$ cat config.mk
export PLATFORM = ihp-sg13g2
export DESIGN_NAME = pixel_class_counter
export DESIGN_NICKNAME = d
export VERILOG_FILES = /design/src/rtl/pixel_class_counter.sv
export SDC_FILE = /design/constraint.sdc
export NUM_CORES = 1
export LEC_CHECK = 0
export ABC_AREA = 0
export BUFFER_PORTS_ARGS = -buffer_cell sg13g2_buf_2
export CAP_MARGIN = 0
export CORE_UTILIZATION = 40
export DETAILED_ROUTE_END_ITERATION = 7
export PLACE_DENSITY_LB_ADDON = 0.1
export SLEW_MARGIN = 5
export SYNTH_ARGS = -nofsm -noshare
export SYNTH_HDL_FRONTEND = slang
export SYNTH_SLANG_ARGS = --single-unit
$ cat constraint.sdc
create_clock -name clk -period 5.5 [get_ports clk]
set_input_delay 0.275 -clock clk [delete_from_list [all_inputs] [get_ports clk]]
set_output_delay 0.275 -clock clk [all_outputs]
set_load 0.05 [all_outputs]
$ cat src/rtl/pixel_class_counter.sv
// Purpose : classifies each pixel by its dominant channel, keeps per-image
//           per-channel count and sum, and reports the dominant channel of
//           the image (tag, type, count, sum) through a result register.
// Latency : last pixel accepted at edge k -> img_valid=1 after edge k+1
//           when the result register is free (one RESOLVE cycle per image).
// Backpressure: the result is held under img_ready=0. The next image
//           accumulates fully, then waits in RESOLVE with pixel_ready=0.
//           pixel_ready is a registered state decode with no combinational
//           path from img_ready.
// Ports   : clk/rst (sync, active-high); pixel_valid/pixel_ready/pixel_data
//           [N_CH]/pixel_tag in; img_valid/img_ready/img_tag/img_type/
//           img_num/img_sum out.
// Option  : `define PIXEL_LAST_EN adds input pixel_last, which ends an image
//           early on an accepted pixel with pixel_last=1.
module pixel_class_counter #(
   parameter int N_CH     = 3,
   parameter int PIX_BIT  = 8,
   parameter int TAG_BIT  = 8,
   parameter int IMG_SIZE = 1024,
   parameter int TYPE_BIT = $clog2(N_CH),
   parameter int CNT_BIT  = $clog2(IMG_SIZE + 1),
   parameter int SUM_BIT  = PIX_BIT + CNT_BIT
) (
   input  logic                clk,
   input  logic                rst,
   input  logic                pixel_valid,
   output logic                pixel_ready,
   input  logic [PIX_BIT-1:0]  pixel_data [N_CH],
   input  logic [TAG_BIT-1:0]  pixel_tag,
`ifdef PIXEL_LAST_EN
   input  logic                pixel_last,
`endif
   output logic                img_valid,
   input  logic                img_ready,
   output logic [TAG_BIT-1:0]  img_tag,
   output logic [TYPE_BIT-1:0] img_type,
   output logic [CNT_BIT-1:0]  img_num,
   output logic [SUM_BIT-1:0]  img_sum
);

   typedef enum logic {
      ST_ACC     = 1'b0,
      ST_RESOLVE = 1'b1
   } state_t;

   localparam logic [CNT_BIT-1:0] C_LAST_IDX = CNT_BIT'(IMG_SIZE - 1);

   state_t              r_state;
   logic                r_pixel_ready;
   logic [CNT_BIT-1:0]  r_idx;
   logic [TAG_BIT-1:0]  r_tag;
   logic [CNT_BIT-1:0]  r_cnt [N_CH];
   logic [SUM_BIT-1:0]  r_sum [N_CH];

   logic                r_img_valid;
   logic [TAG_BIT-1:0]  r_img_tag;
   logic [TYPE_BIT-1:0] r_img_type;
   logic [CNT_BIT-1:0]  r_img_num;
   logic [SUM_BIT-1:0]  r_img_sum;

   logic [TYPE_BIT-1:0] w_cls;
   logic [PIX_BIT-1:0]  w_max;
   logic [TYPE_BIT-1:0] w_type;
   logic [CNT_BIT-1:0]  w_best_cnt;
   logic                w_accept;
   logic                w_last;
   logic                w_res_free;

   // Pixel class: strict '>' keeps the lowest index on ties.
   always_comb begin
      w_cls = '0;
      w_max = pixel_data[0];
      for (int c = 1; c < N_CH; c++) begin
         if (pixel_data[c] > w_max) begin
            w_max = pixel_data[c];
            w_cls = TYPE_BIT'(c);
         end
      end
   end

   // Dominant type of the image: argmax over counts, lowest index on ties.
   always_comb begin
      w_type     = '0;
      w_best_cnt = r_cnt[0];
      for (int c = 1; c < N_CH; c++) begin
         if (r_cnt[c] > w_best_cnt) begin
            w_best_cnt = r_cnt[c];
            w_type     = TYPE_BIT'(c);
         end
      end
   end

   assign w_accept = pixel_valid && r_pixel_ready;

`ifdef PIXEL_LAST_EN
   assign w_last = (r_idx == C_LAST_IDX) || pixel_last;
`else
   assign w_last = (r_idx == C_LAST_IDX);
`endif

   // Result register can take a new value if empty or draining this cycle.
   assign w_res_free = !r_img_valid || img_ready;

   always_ff @(posedge clk) begin
      if (rst) begin
         r_state       <= ST_ACC;
         r_pixel_ready <= 1'b1;
         r_idx         <= '0;
         r_tag         <= '0;
         for (int c = 0; c < N_CH; c++) begin
            r_cnt[c] <= '0;
            r_sum[c] <= '0;
         end
         r_img_valid   <= 1'b0;
         r_img_tag     <= '0;
         r_img_type    <= '0;
         r_img_num     <= '0;
         r_img_sum     <= '0;
      end else begin
         // Drain first; a reload below in the same cycle overrides this.
         if (r_img_valid && img_ready) begin
            r_img_valid <= 1'b0;
         end

         case (r_state)
            ST_ACC: begin
               if (w_accept) begin
                  r_cnt[w_cls] <= r_cnt[w_cls] + CNT_BIT'(1);
                  r_sum[w_cls] <= r_sum[w_cls] + SUM_BIT'(w_max);
                  r_idx        <= r_idx + CNT_BIT'(1);
                  if (r_idx == '0) begin
                     r_tag <= pixel_tag;
                  end
                  if (w_last) begin
                     r_state       <= ST_RESOLVE;
                     r_pixel_ready <= 1'b0;
                  end
               end
            end

            ST_RESOLVE: begin
               if (w_res_free) begin
                  r_img_valid <= 1'b1;
                  r_img_tag   <= r_tag;
                  r_img_type  <= w_type;
                  r_img_num   <= w_best_cnt;
                  r_img_sum   <= r_sum[w_type];
                  r_idx       <= '0;
                  for (int c = 0; c < N_CH; c++) begin
                     r_cnt[c] <= '0;
                     r_sum[c] <= '0;
                  end
                  r_state       <= ST_ACC;
                  r_pixel_ready <= 1'b1;
               end
            end

            default: begin
               r_state       <= ST_ACC;
               r_pixel_ready <= 1'b1;
            end
         endcase
      end
   end

   assign pixel_ready = r_pixel_ready;
   assign img_valid   = r_img_valid;
   assign img_tag     = r_img_tag;
   assign img_type    = r_img_type;
   assign img_num     = r_img_num;
   assign img_sum     = r_img_sum;

endmodule

Yosys cells after proc, flatten, opt, wreduce, memory -nomap -nowiden
Memory sizes are Yosys's and may differ from the RTL's. A register that Yosys moved wholly into a read port is not among the register bits. Cells that the tools add are included.

Reductions and logical operators: 11. $lt $le $gt $ge: 4. Equality and inequality tests: 4. $add $sub $neg: 3. Bitwise operators: 7. Mux-type cells: 44.

Operator list (count): 11-bit 2-to-1 mux (8); 19-bit 2-to-1 mux (4); 1-bit 2-to-1 mux (23); 11-bit by 1-bit adder with 11-bit output, second input constant (2); 11-bit > comparator (2); 11-bit one-hot mux with 2 select lines (1); 19-bit by 8-bit adder with 19-bit output (1); 19-bit OR reduction (1); 8-bit > comparator (2); 8-bit 2-to-1 mux (2); 11-bit by 10-bit == test with 1-bit output, second input constant (1); 11-bit logical NOT (1); 11-bit OR reduction (1); 2-bit 2-to-1 mux (4); 1-bit bitwise OR (6); 3-bit AND reduction (2); 2-bit inequality test, second input constant (2); 1-bit one-hot mux with 2 select lines (2); 2-bit AND reduction (2); 1-bit logical AND (2); 2-bit by 1-bit inequality test with 1-bit output, second input constant (1); 1-bit logical NOT (1); 1-bit logical OR (1); 1-bit NOT (1).

Register bits: 43. Memories: 2. RAM bits: 90. Output and inout bits: 42.

Memory list: r_sum (words 3, width 19, rd ports 2, clocked after memory_dff 1, wr ports 3, RTL line 53) `logic [SUM_BIT-1:0] r_sum [N_CH];`; r_cnt (words 3, width 11, rd ports 4, clocked after memory_dff 0, wr ports 3, RTL line 52) `logic [CNT_BIT-1:0] r_cnt [N_CH];`.

Logic depth before layout (Yosys ltp)
Gate-level depths: netlist (run 1).

Depth in word-level cells: 8. Mapped depth: 21. Gate-level depth less buffers: 14.

Least setup slack after synthesis (run 1)
No wires, ideal clock.

Path kind: input-to-reg. From: input pixel_data[23] in the netlist's numbering. To: memory r_sum[0][10] in the netlist's numbering. Arrival time: 2.542 ns. Slack: 2.829 ns. Library setup time: 0.128 ns. Cell stages on the path: 21. Required time: 5.372 ns. Cell sequence: or2_1 buf_8 a22oi_1 buf_4 nand2_1 or2_1 buf_4 buf_4 a22oi_1 nand4_1 a221oi_1 nor3_2 buf_8 mux2_1 a21o_1 buf_4 o21ai_1 a221oi_1 buf_4 xnor2_1 o21ai_1.

RTL lines: start: declaration (RTL line 28) `input logic [PIX_BIT-1:0] pixel_data [N_CH],`; end: declaration (RTL line 53).

==> impl_metrics.toml, run 1 <==
[run_status]
outcome = "finished with violations"
violations = "fanout limit"

[yosys]
ys.flop_type = "dfrbpq_1"
yosysTopAreaCellShare_pct = 37.95
ys_types = 34
ys_ff_latch = 152
syn_area_mm2 = 0.01962
yosysWarnings = 3
yosys.area.top_type = "dfrbpq_1"
synth.avg_cell_area_um2 = 14.11
syn_inst = 1391
ys_seq_area_share_pct = 37.95
synth.top_cells.by_area = "dfrbpq_1, nand2_1, mux2_1"

[route]
drc_errors = 0
drtAntennaViolNets = 0
wl_metal2_um = 20620
avgRoutedWirePerCell_um = 26.76
totalWireLength_um = 43830
route.metal4.wl_um = 597
num_vias = 9816
wl_metal3_um = 22610
first_pass_iters = 4
vias_per_cell = 5.993
drt_iter0_markers = 506

[timing]
layout_min_cycle_time_ns = 3.567
finalCritPeriodShare_pct = 64.86
worst_pin_slew_ns = 0.5749
grt_setup_unrepaired = "no"
final_max_slew_viol_count = 0
fanout_violations = 1
clock.fmax_ghz = 0.2803
hold_viol = 0
tns_ns = 0
holdWs_ns = 0.07738
skew_ns = 0.007636
maxSlewHeadroom_pct = 77.07
setup_viol = 0

[placed_design]
gp_congestion = 0.4671
port_buffers = 77
dp_hpwl_um = 34840

[cells_and_area]
antenna_cells = 0
syn_to_final_growth_pct = 14.89
post-route-util_pct = 46.57
layout.nets = 1668
drive_above_1_share_pct = 8.303

[critical_path]
start_kind = "input pin"
critPathKind = "input pin to flip-flop"
cp.required_ns = 5.75
crit_fanout = 8
end_kind = "flip-flop"
crit_arrival_ns = 3.82

[cts]
clockBufferDepth = 3
cts_root_buf = "buf_8"
hold_buffers = 0
clk_pin_slew_worst_paths_ns = 0.03
clock_sinks = 152
cts_tree = "done"
cts_setup_buffers = 0
htree_levels = 5
insertion_delay_ns = 0.37
cts-buffers-inserted = 49
post_cts_resized = 0

[pwr]
power_density_mw_per_mm2 = 147.2
p_leak_nw = 1710
vdd_drop_max_uv = 6883

[global_routing]
track_usage_pct = 8.897
grt_max_degree = 17
antenna_found_initial = 0
overflow = 0
grt_first_pass_wirelength_um = 68900
grt_pass1_vias = 10320

[die]
core-area_mm2 = 0.04841
initial_core_util_pct = 40.54
fp.dieH_um = 256.5
tap_cells = 0
rows = 58
die_w_um = 256.5
ios = 78
die-area_mm2 = 0.06578

[run]
drv_cap = 0

[worst_hold_path]
min_path_type = "input pin to flip-flop"
-- layout make-up --
cell class                 instances  area, um2
timing repair buffer             170       1374
multi-input combinational       1062      10830
tie                              152       1103
clock inverter                     8      43.55
clock buffer                      49       1504
inverter                          45      244.9
fill                            2977      25860
sequential                       152       7446
-- metrics by stage --
step           setup slack [ns]  cells  power (mW)  area (um2)
5_1_grt                   1.518   1638       3.447       22540
3_5_place_dp              1.519   1581       2.068       21000
3_3_place_gp              1.617   1581       2.066       21000
4_1_cts                   1.908   1638       3.332       22540
2_1_floorplan             2.829   1542       1.951       20720
6_report                  1.933   1638       3.318       22540
-- flip-flops by register name, summed over array words and instances, names as in the netlist --
name         flops
img_type         2
img_sum         19
r_sum           57
r_state          1
r_cnt           33
pixel_ready      1
img_tag          8
img_num         11
img_valid        1
r_idx           11
r_tag            8
-- Yosys cell counts, types with 26 or more instances --
master and instances:
mux2_1 94, buf_1 94, nand4_1 29, nand3_1 108
a21oi_1 100, nor2_1 73, nand2b_1 43, a21o_1 30
nand2_1 248, buf_2 26, xnor2_1 43, o21ai_1 84
dfrbpq_1 152, inv_1 45
-- critical path, stage by stage --
cell and delay (ns):
buf_2 0.08, or2_1 0.19, a22oi_1 0.25, nand4_1 0.40
o21ai_1 0.28, buf_1 0.21, buf_1 0.20, buf_1 0.20
buf_1 0.26, mux2_1 0.26, a21oi_1 0.11, nand2_1 0.10
mux2_1 0.14, a21oi_1 0.12, nor2b_1 0.34, xor2_1 0.25
nand2_1 0.10, nand2_1 0.05
-- where the power goes --
group	internal (mW)	total (mW)	switching (mW)
combinational	0.203	0.486	0.282
clock	0.866	1.26	0.393
sequential	1.54	1.57	0.0296
total	2.61	3.32	0.705
-- kinds of logic (layout without fill, tap and decap cells) --
group	Yosys count	after routing	share of synthesized area, %
xor+xnor	67	67	4.956
flops	152	152	37.95
other cells	1	152	0.03699
compound gates	263	263	13.63
buf+inv	176	272	6.833
mux	94	94	8.692
simple gates	638	638	27.91
-- per-layer routing --
| metal | vias to the layer above | track usage (%) | share of wire [%] |
|---|---|---|---|
| Metal1 | 5210 | - | - |
| Metal3 | 145 | 16.51 | 52 |
| Metal2 | 4461 | 19.23 | 47 |
| Metal4 | 0 | 0 | 1.4 |
| Metal5 | - | 0 | 0 |
-- path summary, 6_finish.rpt --
check	from	endpoint	slack, ns	cells past startpoint
worst max-delay path	pixel_data[15]	r_cnt[1][9]	1.93	18
worst min-delay path	pixel_tag[0]	r_tag[0]	0.08	3
worst max register to register	r_cnt[0][4]	img_num[1]	2.07	17
worst min register to register	r_tag[7]	img_tag[7]	0.29	2
-- cell usage in the layout (no fill, tap or decap), types with 11 or more instances in the layout --
master    synthesis  final
xor2_1           24     24
buf_16            0     16
dfrbpq_1        152    152
inv_1            45     53
and3_1           12     12
nand3_1         108    108
o21ai_1          84     84
a21oi_1         100    100
buf_8             2     33
nor4_1           18     18
and2_1           25     25
xnor2_1          43     43
mux2_1           94     94
buf_1            94     93
nor2_1           73     73
nand4_1          29     29
nor3_1           18     18
nand2b_1         43     43
and4_1           11     11
buf_2            26     77
a21o_1           30     30
nand2_1         248    248
a22oi_1          24     24
nor2b_1          25     25
a221oi_1         20     20
tiehi             1    152
(Power assumes the default switching activity.)
==> inputs of run 2 (changes only) <==
ABC_AREA = 1   (was 0)
clock period = 2.95 ns   (was 5.5 ns; I/O delays follow)
==> run 2 against run 1 <==
The flow still finishes with violations (fanout limit). Sequential share of layout area up 3.2 points. Utilization up 7.6 points. Sequential power up 87%. First-iteration DRC count down 31%. Largest power group unchanged. Critical path depth up 11.
==> impl_metrics.toml, run 2 <==
[run_status]
outcome = "finished with violations"
violations = "fanout limit"

[critical_path]
end_kind = "flip-flop"
crit_slowest_cell = "dfrbpq_1"
start_kind = "flip-flop"
cp_common_cell = "o21ai_1"
crit_path_start = "r_cnt[1][1]"
crit_arrival_ns = 3.06
crit_end = "img_sum[1]"
critPathKind = "flip-flop to flip-flop"
max_stage_delay_ns = 0.21
regToRegSetupSlack_ns = 0.14
r2r-end = "img_sum[1]"
cp.required_ns = 3.20
timing.rr.start = "r_cnt[1][1]"
rr_worst_depth = 29
crit_fanout = 8

[run]
drv_cap = 0

[yosys]
synth.top_cells.by_area = "dfrbpq_1, o21ai_1, nand2_1"
syn_area_mm2 = 0.01562
yosysWarnings = 3
synth_common_cells = "nand2_1, o21ai_1, dfrbpq_1, inv_1, nor2_1"
ys_types = 33
yosysMostFrequentCell = "nand2_1"
ys_seq_area_share_pct = 47.68
yosys.area.top_type = "dfrbpq_1"
ys.flop_type = "dfrbpq_1"
yosysTopAreaCellShare_pct = 47.68
ys_ff_latch = 152
syn_inst = 1130
synth.avg_cell_area_um2 = 13.82

[timing]
skew_ns = 0.02183
grt_setup_unrepaired = "yes"
setup_viol = 0
clock.fmax_ghz = 0.3558
layout_min_cycle_time_ns = 2.811
maxSlewHeadroom_pct = 86.69
finalWorstSetupSlack_ns = 0.1390
fanout_violations = 1
hold_viol = 0
finalCritPeriodShare_pct = 95.29
tns_ns = 0
final_max_slew_viol_count = 0
worst_pin_slew_ns = 0.3336

[placed_design]
placed_cell_area_mm2 = 0.01841
dpl_worst_slack_ns = -0.1568
dp_hpwl_um = 25510
gp_congestion = 0.4830
port_buffers = 77

[route]
drt_iter0_markers = 347
drtAntennaViolNets = 0
avgRoutedWirePerCell_um = 21.04
drc_errors = 0
vias_per_cell = 5.191
num_vias = 8186
totalWireLength_um = 33180
first_pass_iters = 4

[cts]
insertion_delay_ns = 0.38
clock_sinks = 152
clockBufferDepth = 3
cts_tree = "done"
cts-buffers-inserted = 49
clk_pin_slew_worst_paths_ns = 0.03
htree_levels = 5
cts_root_buf = "buf_8"

[global_routing]
grtUsagemetal3_pct = 14.33
grtUsagemetal4_pct = 0
busiest_layer = "Metal2"
use_metal2_pct = 18.96
grt_pass1_vias = 8504
grt_max_degree = 17
grt_first_pass_wirelength_um = 52880
track_usage_pct = 8.220
antenna_found_initial = 0
overflow = 0

[die]
die_w_um = 232.6
tap_cells = 0
initial_core_util_pct = 41.07
ios = 78
core-area_mm2 = 0.03803
die-area_mm2 = 0.05410
fp.dieH_um = 232.6
rows = 51

[pwr]
p_leak_nw = 1185
power_density_mw_per_mm2 = 300.8
vdd_drop_max_uv = 6133

[cells_and_area]
drive_above_1_share_pct = 13.70
antenna_cells = 0
fillers = 2278
largest_register_ffs = 57
largest_register = "r_sum"
syn_to_final_growth_pct = 31.83
layout.nets = 1607
final_design_area_no_fill_mm2 = 0.02059
final_cell_mix = "nand2_1, o21ai_1, buf_1, tiehi, dfrbpq_1"
final_common_cell = "nand2_1"

[worst_hold_path]
min_path_type = "input pin to flip-flop"
[run 2: changes by cell type after synthesis, moves of 23 or more]
cell	before	now
nand2_1	248	215
a21o_1	30	4
nand2b_1	43	17
mux2_1	94	0
nand3_1	108	40
nand4_1	29	5
nor2_1	73	96
xnor2_1	43	16
buf_1	94	45
o21ai_1	84	201
inv_1	45	132
a21oi_1	100	67
[run 2: cells by family (layout without fill, tap and decap cells)]
family | count (synthesis) | after routing | synth area share, %
simple gates | 441 | 441 | 22.66
xor+xnor | 30 | 30 | 2.788
flops | 152 | 152 | 47.68
compound gates | 313 | 313 | 18.86
buf+inv | 193 | 489 | 7.970
other cells | 1 | 152 | 0.04647
[run 2: how the worst min path moves through the flow]
stage / endpoint / slack (ns) / depth (start not counted) / startpoint
CTS: r_idx[4] / 0.17 / 4 / pixel_valid
floorplan: r_cnt[1][0] / 0.27 / 2 / r_cnt[1][0]
detailed placement: img_tag[6] / 0.28 / 2 / img_tag[6]
global route: r_sum[0][0] / 0.17 / 6 / pixel_data[0]
finish: r_idx[4] / 0.20 / 4 / pixel_valid
global placement: r_sum[1][2] / 0.28 / 2 / r_sum[1][2]
[run 2: per-layer routing]
metal / routed length (um) / vias up
Metal1: - / 4543
Metal2: 17250 / 3577
Metal3: 15550 / 61
Metal4: 350 / 5
Metal5: 24 / -
[run 2: where the power goes]
group          internal, mW  switching, mW
Combinational         0.341          0.571
Clock                  1.62          0.733
Sequential             2.90         0.0336
Total                  4.85           1.34
[run 2: area by class of cell]
cell class                 instances  area [um2]  share of cell area, %
sequential                       152        7450                  36.18
multi-input combinational        784        6987                  33.94
timing repair buffer             298        2754                  13.38
clock buffer                      49        1504                  7.305
tie                              152        1103                  5.358
inverter                         134       747.5                  3.631
clock inverter                     8       43.55                 0.2115
[run 2: per-stage QoR]
stage | util, % | std cells | hold slack (ns) | total power, mW
6_report | 54.14 | 1577 | 0.1987 | 6.194
3_5_place_dp | 48.41 | 1481 | 0.2818 | 3.801
5_1_grt | 54.14 | 1577 | 0.1730 | 6.454
3_3_place_gp | 48.41 | 1481 | 0.2785 | 3.794
4_1_cts | 52.96 | 1549 | 0.1733 | 6.171
2_1_floorplan | - | 1281 | 0.2679 | 3.504
[run 2: repair_timing]
| item | in CTS | in global routing |
|---|---|---|
| gates cloned | 0 | 0 |
| hold endpoints to repair | 10 | 0 |
| resized for setup | 1 | 49 |
| pin swaps | 0 | 35 |
| setup endpoints to repair | 1 | 64 |
| hold buffers | 11 | 0 |
| setup buffers | 0 | 29 |
[run 2: critical path: cells and delay by family, from the launching register on]
family / cells / cell delay, ns
AO/OA/AOI/OAI: 10 / 0.74
buffers and inverters: 6 / 0.49
flip-flops: 1 / 0.21
AND/OR/NAND/NOR: 13 / 1.29
==> inputs of run 3 (changes only) <==
clock period = 3.45 ns   (was 2.95 ns; I/O delays follow)
==> run 3 against run 2 <==
Sequential power fell by 14%. Combinational power fell by 26%. The flow still finishes with violations (fanout limit). Critical path depth rose by 7. Final area fell by 6.1%. Wire length fell by 2.7%. Critical endpoint is now r_sum[0][17]. Hold slack got worse by 0.17 ns. Clock skew fell by 0.015 ns. First-iteration DRC count fell by 1.7%. Largest cell class unchanged. Register-to-register slack improved by 0.28 ns. Cell count fell by 8.2%.
==> impl_metrics.toml, run 3 (synthesized netlist as in run 2, its figures left out) <==
[route]
vias_per_cell = 5.390
num_vias = 7804
totalWireLength_um = 32300
drt_iter0_markers = 341
route.metal4.wl_um = 496
drtAntennaViolNets = 0
wl_metal3_um = 15550
wl_metal2_um = 16210
drc_errors = 0
avgRoutedWirePerCell_um = 22.30
first_pass_iters = 4

[cts]
clockBufferDepth = 3
cts-buffers-inserted = 49
htree_levels = 5
clock_sinks = 152
cts_root_buf = "buf_8"
cts_tree = "done"
clk_pin_slew_worst_paths_ns = 0.03
insertion_delay_ns = 0.37

[critical_path]
end_kind = "flip-flop"
crit_fanout = 8
crit_path_start = "pixel_data[23]"
crit_buf_inv = 4
timing.rr.start = "r_cnt[0][3]"
critPathKind = "input pin to flip-flop"
crit_arrival_ns = 3.31
cp.required_ns = 3.70
max_stage_delay_ns = 0.20
critPathTopFamily = "simple AND/OR/NAND/NOR gates"
start_kind = "input pin"
crit_slowest_cell = "nand4_1"
cp_common_cell = "nand2_2"

[cells_and_area]
layout.nets = 1478
final_cell_mix = "nand2_1, o21ai_1, dfrbpq_1, tiehi, inv_1"
drive_above_1_share_pct = 12.02
antenna_cells = 0
fillers = 2286
syn_to_final_growth_pct = 23.79
largest_register_ffs = 57
final_common_cell = "nand2_1"
largest_register = "r_sum"

[placed_design]
dp_hpwl_um = 25020
port_buffers = 77
dpl_worst_slack_ns = -0.002049
gp_congestion = 0.4911

[timing]
fanout_violations = 1
final_max_slew_viol_count = 0
maxSlewHeadroom_pct = 82.81
tns_ns = 0
finalWorstSetupSlack_ns = 0.3855
skew_ns = 0.006417
layout_min_cycle_time_ns = 3.065
finalCritPeriodShare_pct = 88.83
worst_pin_slew_ns = 0.4309
hold_viol = 0
grt_setup_unrepaired = "no"
clock.fmax_ghz = 0.3263
setup_viol = 0

[die]
tap_cells = 0
die_w_um = 232.6
core-area_mm2 = 0.03803
ios = 78
die-area_mm2 = 0.05410
rows = 51
fp.dieH_um = 232.6
initial_core_util_pct = 41.07

[global_routing]
antenna_found_initial = 0
grt_first_pass_wirelength_um = 51310
track_usage_pct = 8.016
grt_max_degree = 17
overflow = 0
grt_pass1_vias = 8197

[pwr]
p_leak_nw = 1253
vdd_drop_max_uv = 5010
power_density_mw_per_mm2 = 268.2

[run_status]
outcome = "finished with violations"
violations = "fanout limit"

[worst_hold_path]
min_path_type = "input pin to flip-flop"
holdCritStartpoint = "pixel_tag[5]"

[run]
drv_cap = 0
## run 3: changes by cell type in the layout (fill, tap and decap cells not counted), moves of 2 or more
cell           delta
nand2_2          -10
nor2_1            +4
buf_2            -10
buf_4             -6
dfrbpq_2          -2
buf_1           -102
nor2_2            -4
buf_8             -5
dlygate4sd3_1     -4
nand2_1          +10
dfrbpq_1          +2
buf_16            -2
inv_1             +2
## run 3: timing repair
action                                 in CTS  in global routing
setup buffers                               0                  2
hold buffers                                7                  0
setup endpoints to repair                   0                 27
gates resized for setup                     0                  5
endpoints found under the hold margin       7                  0
## run 3: layout make-up
cell class | count | area (um2) | share of cell area [%]
clock inverter | 8 | 43.55 | 0.2252
clock buffer | 49 | 1504 | 7.780
timing repair buffer | 169 | 1562 | 8.080
tie | 152 | 1103 | 5.706
multi-input combinational | 784 | 6935 | 35.87
sequential | 152 | 7446 | 38.51
inverter | 134 | 740.3 | 3.829
## run 3: metrics by stage
stage | utilization [%] | hold WS [ns] | power, mW | instance area, um2 | instances
2_1_floorplan | - | 0.2679 | 2.996 | 16710 | 1281
3_3_place_gp | 46.33 | 0.2782 | 3.176 | 17620 | 1382
3_5_place_dp | 46.33 | 0.2806 | 3.178 | 17620 | 1382
4_1_cts | 50.70 | 0.004674 | 5.201 | 19280 | 1446
5_1_grt | 50.84 | 0.02185 | 5.393 | 19330 | 1448
6_report | 50.84 | 0.03306 | 5.186 | 19330 | 1448
## run 3: final timing paths
path / end / slack (ns) / depth (start not counted)
worst max-delay path: r_sum[0][17] / 0.39 / 36
worst min-delay path: r_tag[5] / 0.03 / 3
worst max register to register: img_num[9] / 0.42 / 29
worst min register to register: img_tag[0] / 0.28 / 2
## run 3: power breakdown
part           internal (mW)  switching, mW  total [mW]
Sequential              2.48         0.0279        2.51
Clock                   1.38          0.628        2.01
Combinational          0.219          0.451       0.671
## run 3: layer usage
| layer | vias up | GRT usage, % | share of wire (%) |
|---|---|---|---|
| Metal5 | - | 0 | 0.11 |
| Metal3 | 72 | 14.24 | 48 |
| Metal4 | 2 | 0 | 1.5 |
| Metal1 | 4299 | - | - |
| Metal2 | 3431 | 18.16 | 50 |
## run 3: worst min-delay path: cells and delay by family
| kind | cells | cell delay [ns] |
|---|---|---|
| AOI/OAI and AO/OA | 2 | 0.14 |
| buffers and inverters | 1 | 0.06 |
